### config.mk
export PLATFORM = asap7
export DESIGN_NAME = branch_sequencer
export DESIGN_NICKNAME = d
export VERILOG_FILES = /design/src/rtl/branch_sequencer.sv
export SDC_FILE = /design/constraint.sdc
export NUM_CORES = 1
export LEC_CHECK = 0
export BUFFER_PORTS_ARGS = -buffer_cell BUFx2_ASAP7_75t_R
export CAP_MARGIN = 20
export CORE_MARGIN = 1
export CORE_UTILIZATION = 46
export CORNER = TC
export CTS_BUF_LIST = BUFx8_ASAP7_75t_R
export DETAILED_ROUTE_END_ITERATION = 16
export PLACE_DENSITY = 0.8
export SYNTH_ARGS = -nofsm -noshare
export SYNTH_HDL_FRONTEND = slang
export SYNTH_SLANG_ARGS = --single-unit
### constraint.sdc
# times in ps, capacitances in fF
create_clock -name clk -period 280 [get_ports clk]
set_input_delay 14 -clock clk [delete_from_list [all_inputs] [get_ports clk]]
set_output_delay 14 -clock clk [all_outputs]
set_load 0.5 [all_outputs]
### src/rtl/branch_sequencer.sv
// Decode-stage next-PC sequencer: picks sequential/branch/jump/register target,
// stalls for operand forwarding and parks a redirect until Fetch accepts it.
// Optional branch-likely delay-slot nullification under `BRANCH_LIKELY_EN.
module branch_sequencer #(
  parameter logic [31:0] RESET_PC = 32'h0000_3000
) (
  input  logic        clk,
  input  logic        reset,
  input  logic        BranchD,
  input  logic        JumpD,
  input  logic        JrD,
  input  logic        LikelyD,
  input  logic        JudgeRes,
  input  logic        OperandReady,
  input  logic        FetchReady,
  input  logic [31:0] PC4F,
  input  logic [31:0] B_addr,
  input  logic [31:0] J_addr,
  input  logic [31:0] JR_addr,
  output logic [31:0] NPC,
  output logic        PC_En,
  output logic        StallD,
  output logic        Redirect,
  output logic        FlushD
);

  typedef enum logic [1:0] {
    RUN  = 2'd0,
    HOLD = 2'd1,
    PEND = 2'd2
  } state_t;

  state_t      state, state_nxt;
  logic [31:0] tgt_q, tgt_nxt;
  logic [31:0] target;
  logic        needop, taken;
  logic        flush_pend;
  logic [31:0] npc_c;
  logic        pc_en_c, stall_c, redirect_c, flush_c;

  assign needop = BranchD | JrD;
  assign taken  = JrD | JumpD | (BranchD & JudgeRes);
  assign target = JrD ? JR_addr : (JumpD ? J_addr : B_addr);

`ifdef BRANCH_LIKELY_EN
  logic flush_q, flush_nxt;
  logic likely_nt;

  // Not-taken likely branch: sequential path, but the delay slot is squashed.
  assign likely_nt  = BranchD & LikelyD & OperandReady & ~JudgeRes;
  assign flush_pend = flush_q;

  always_ff @(posedge clk) begin
    if (reset) flush_q <= 1'b0;
    else       flush_q <= flush_nxt;
  end
`else
  logic unused_likely;
  assign unused_likely = LikelyD;
  assign flush_pend    = 1'b0;
`endif

  always_ff @(posedge clk) begin
    if (reset) begin
      state <= RUN;
      tgt_q <= 32'h0;
    end else begin
      state <= state_nxt;
      tgt_q <= tgt_nxt;
    end
  end

  always_comb begin
    state_nxt  = state;
    tgt_nxt    = tgt_q;
    npc_c      = PC4F;
    pc_en_c    = 1'b0;
    stall_c    = 1'b0;
    redirect_c = 1'b0;
    flush_c    = 1'b0;
`ifdef BRANCH_LIKELY_EN
    flush_nxt  = flush_q;
`endif
    case (state)
      PEND: begin
        stall_c = 1'b1;
        npc_c   = tgt_q;
        if (FetchReady) begin
          pc_en_c    = 1'b1;
          redirect_c = ~flush_pend;
          flush_c    = flush_pend;
          state_nxt  = RUN;
        end
      end
      default: begin
        // HOLD with operands ready resolves exactly like RUN in the same cycle.
        if (!OperandReady && (state == HOLD || needop)) begin
          stall_c   = 1'b1;
          state_nxt = HOLD;
        end else if (taken) begin
          if (FetchReady) begin
            npc_c      = target;
            pc_en_c    = 1'b1;
            redirect_c = 1'b1;
            state_nxt  = RUN;
          end else begin
            tgt_nxt   = target;
            stall_c   = 1'b1;
            state_nxt = PEND;
`ifdef BRANCH_LIKELY_EN
            flush_nxt = 1'b0;
`endif
          end
`ifdef BRANCH_LIKELY_EN
        end else if (likely_nt) begin
          if (FetchReady) begin
            flush_c   = 1'b1;
            pc_en_c   = 1'b1;
            state_nxt = RUN;
          end else begin
            tgt_nxt   = PC4F;
            flush_nxt = 1'b1;
            stall_c   = 1'b1;
            state_nxt = PEND;
          end
`endif
        end else begin
          pc_en_c   = FetchReady;
          stall_c   = ~FetchReady;
          state_nxt = RUN;
        end
      end
    endcase
  end

  // Reset forces the quiescent output pattern regardless of state.
  always_comb begin
    if (reset) begin
      NPC      = RESET_PC;
      PC_En    = 1'b0;
      StallD   = 1'b0;
      Redirect = 1'b0;
      FlushD   = 1'b0;
    end else begin
      NPC      = npc_c;
      PC_En    = pc_en_c;
      StallD   = stall_c;
      Redirect = redirect_c;
      FlushD   = flush_c;
    end
  end

endmodule

==> reports/qor.csv <==
metric,value,unit
status,"complete, but fails checks",
violated checks,negative setup slack,
Yosys cell types,21,
Sw Pwr,126,uW
setup violators final,32,
Fin. Hold Viols,0,
Final min period,321,ps
Synth area leaders,"DFFHQNx1 (23%), AND2x2 (20%), AO21x1 (19%)",
wire length per cell,1.83,um
most frequent cells after synthesis,"AND2x2 (98), AO21x1 (94), INVx1 (36)",
hold slack,5.54,ps
Lkg Pwr,0.0563,uW
Tot GR Track Use,0.104,
Avg Inst Size Synth,0.105,um2
CP required,266,ps
drt drc,0,
antenna-violating nets left,0,
final core occ,0.639,
layout cell share with drive strength beyond 1,0.585,
post-synth top area share,0.226,
H-tree levels,2,
"flops & latches, synth",34,
Worst Max-Slew Pin Slew,84.2,ps
vias in the first global route,4299,
number of port buffers,170,
"Non-Filler Cell Area, Final",58.7,um2
Area Overhead vs Synth,33.7,%
Iteration-0 DRC Markers,116,
Pint,355,uW
# rows,35,
CTS Sinks,34,
ys flop type,DFFHQNx1,
Place WS,4.77,ps
Worst EP arrival,307,ps
Post-synth ARST share,0,
Crit path largest cell delay,53,ps
top cell type by total area after synthesis,DFFHQNx1,
number of diodes,0,
Clock power frac,0.307,
part of the power in registers,0.336,
fill cell count,507,
final net count,717,
GPL Wtd Cong,0.530,
Die Height,11.8,um
hpwl dp,936,um
total number of vias,4312,
clock-pin slew on the worst setup and hold paths,15,ps
deepest clock path buffer count,2,
DRT Wirelength,1190,um
critical path launch point type,flip-flop,
critical path class,flip-flop to primary output,
WP buf/inv,3,
largest net degree at the start of global routing,33,
Multi-input gate area,29.0,um2
drt first pass iters,2,
Final Cycle Share,1.15,
"crit path setup slack, layout",-41.0,ps
"Clk Latency, worst-skew pair",47,ps
Clock Skew,2.41,ps
Max-slew headroom,0.737,
Crit Path Max Fanout,5,
Mapped Area,43.9,um2
Logic pwr share,0.356,
cts bufs inserted,5,
total I/O pin count,173,
CTS tree,done,
die area,139,um2
CTS root buf,BUFx8,
critical path's top delay family,compound AO/OA/AOI/OAI gates,
"Seq/Total Area, Yosys",0.226,
CP cell instances,"INVx1, OA211x2, OA211x2, BUFx3, OR3x1, OA211x2, BUFx3",
Core Region,91.9,um2
Register Area,9.91,um2
Die W,11.8,um
HP Class,primary input to flip-flop,
Fmax achieved,3120,MHz
Synthesized Nets,556,
Syn. warnings,1,
vias per cell,6.62,
crit path max-delay cell type,DFFHQNx1,
Max Cap Violations,0,
grt total ovfl,0,
initial core utilization,0.478,
most common cell in the netlist,AND2x2,
RSZ-0062 raised after global routing,true,
cell count after synthesis,419,
VDD IR-drop max,0.00299,V
global-route wire length before repair,1880,um
Final Power,480,uW
Critical Path Sink Type,primary output,
pwr/cell area,8180,nW/um2
Slew Limit Fails,0,
cell mode on critical path,OA211x2,
cell area after placement,56.7,um2
Switching Fraction,0.262,
## sequential cells by signal, indices dropped and copies added, names as in the netlist
name   count
tgt_q     32
state      2
## kinds of logic (layout without fill, tap and decap cells)
group,count (synthesis),after routing,synth area share
flops,34,34,0.226
other cells,1,1,0.000996
compound gates,166,166,0.370
buf+inv,73,235,0.115
simple gates,145,145,0.289
## per-layer routing
metal  up-vias  routed length (um)  GRT usage
M5           0                 120     0.0569
M1        1744                   -          -
M2        2119                 406      0.212
M3         331                 517      0.196
M7           -                   0          0
M6           0                   0          0
M4         118                 150     0.0471
## power groups by stage
stage | clock network (uW) | registers (uW) | logic (uW)
2_1_floorplan | 0 | 166 | 115
5_1_grt | 153 | 162 | 180
4_1_cts | 148 | 162 | 171
3_3_place_gp | 0 | 166 | 165
6_report | 148 | 162 | 171
3_5_place_dp | 0 | 166 | 167
## worst min-delay path, stage by stage
cell	delay (ps)
BUFx2	16
OR2x2	25
NOR2x1	11
## metrics by stage
| stage | TNS (ps) | std cells |
|---|---|---|
| floorplan | 0 | 419 |
| finish | -1120 | 651 |
| CTS | -1112 | 650 |
| global route | -1377 | 651 |
| detailed placement | 0 | 640 |
| global placement | 0 | 640 |
## path summary, 6_finish.rpt
kind | start | to | slack [ps] | depth (start not counted)
max | state[1] | NPC[13] | -41 | 7
min | OperandReady | state[0] | 6 | 3
max reg2reg | state[0] | tgt_q[8] | 21 | 7
min reg2reg | tgt_q[28] | tgt_q[28] | 77 | 2
## cell type report
| cell class | instances | share of cell area |
|---|---|---|
| sequential | 34 | 0.169 |
| multi-input combinational | 311 | 0.494 |
| tie | 1 | 0.000745 |
| inverter | 37 | 0.0283 |
| timing repair buffer | 190 | 0.250 |
| clock buffer | 8 | 0.0238 |
| tap | 70 | 0.0348 |
## what timing repair did
item | in CTS | in global routing
resized for setup | 19 | 2
setup buffers | 1 | 1
pin swaps | 1 | 1
hold buffers | 1 | 0
endpoints found under the setup margin | 32 | 32
hold endpoints to repair | 1 | 0
## layout by cell type (no fill, tap or decap)
master | synthesis | layout
AND2x2 | 98 | 97
AND2x4 | 0 | 1
AND3x1 | 4 | 4
AND4x1 | 1 | 1
AO211x2 | 1 | 1
AO21x1 | 94 | 94
AO21x2 | 2 | 2
AO32x1 | 30 | 30
BUFx2 | 23 | 152
BUFx3 | 3 | 33
BUFx4f | 1 | 1
BUFx6f | 9 | 4
BUFx8 | 0 | 8
DFFHQNx1 | 34 | 34
INVx1 | 36 | 36
INVx4 | 1 | 1
NAND2x1 | 4 | 4
NOR2x1 | 35 | 35
OA211x2 | 6 | 6
OA21x2 | 33 | 33
OR2x2 | 1 | 1
OR3x1 | 2 | 2
TIELOx1 | 1 | 1
No activity file was read; power rests on OpenSTA's default activity.
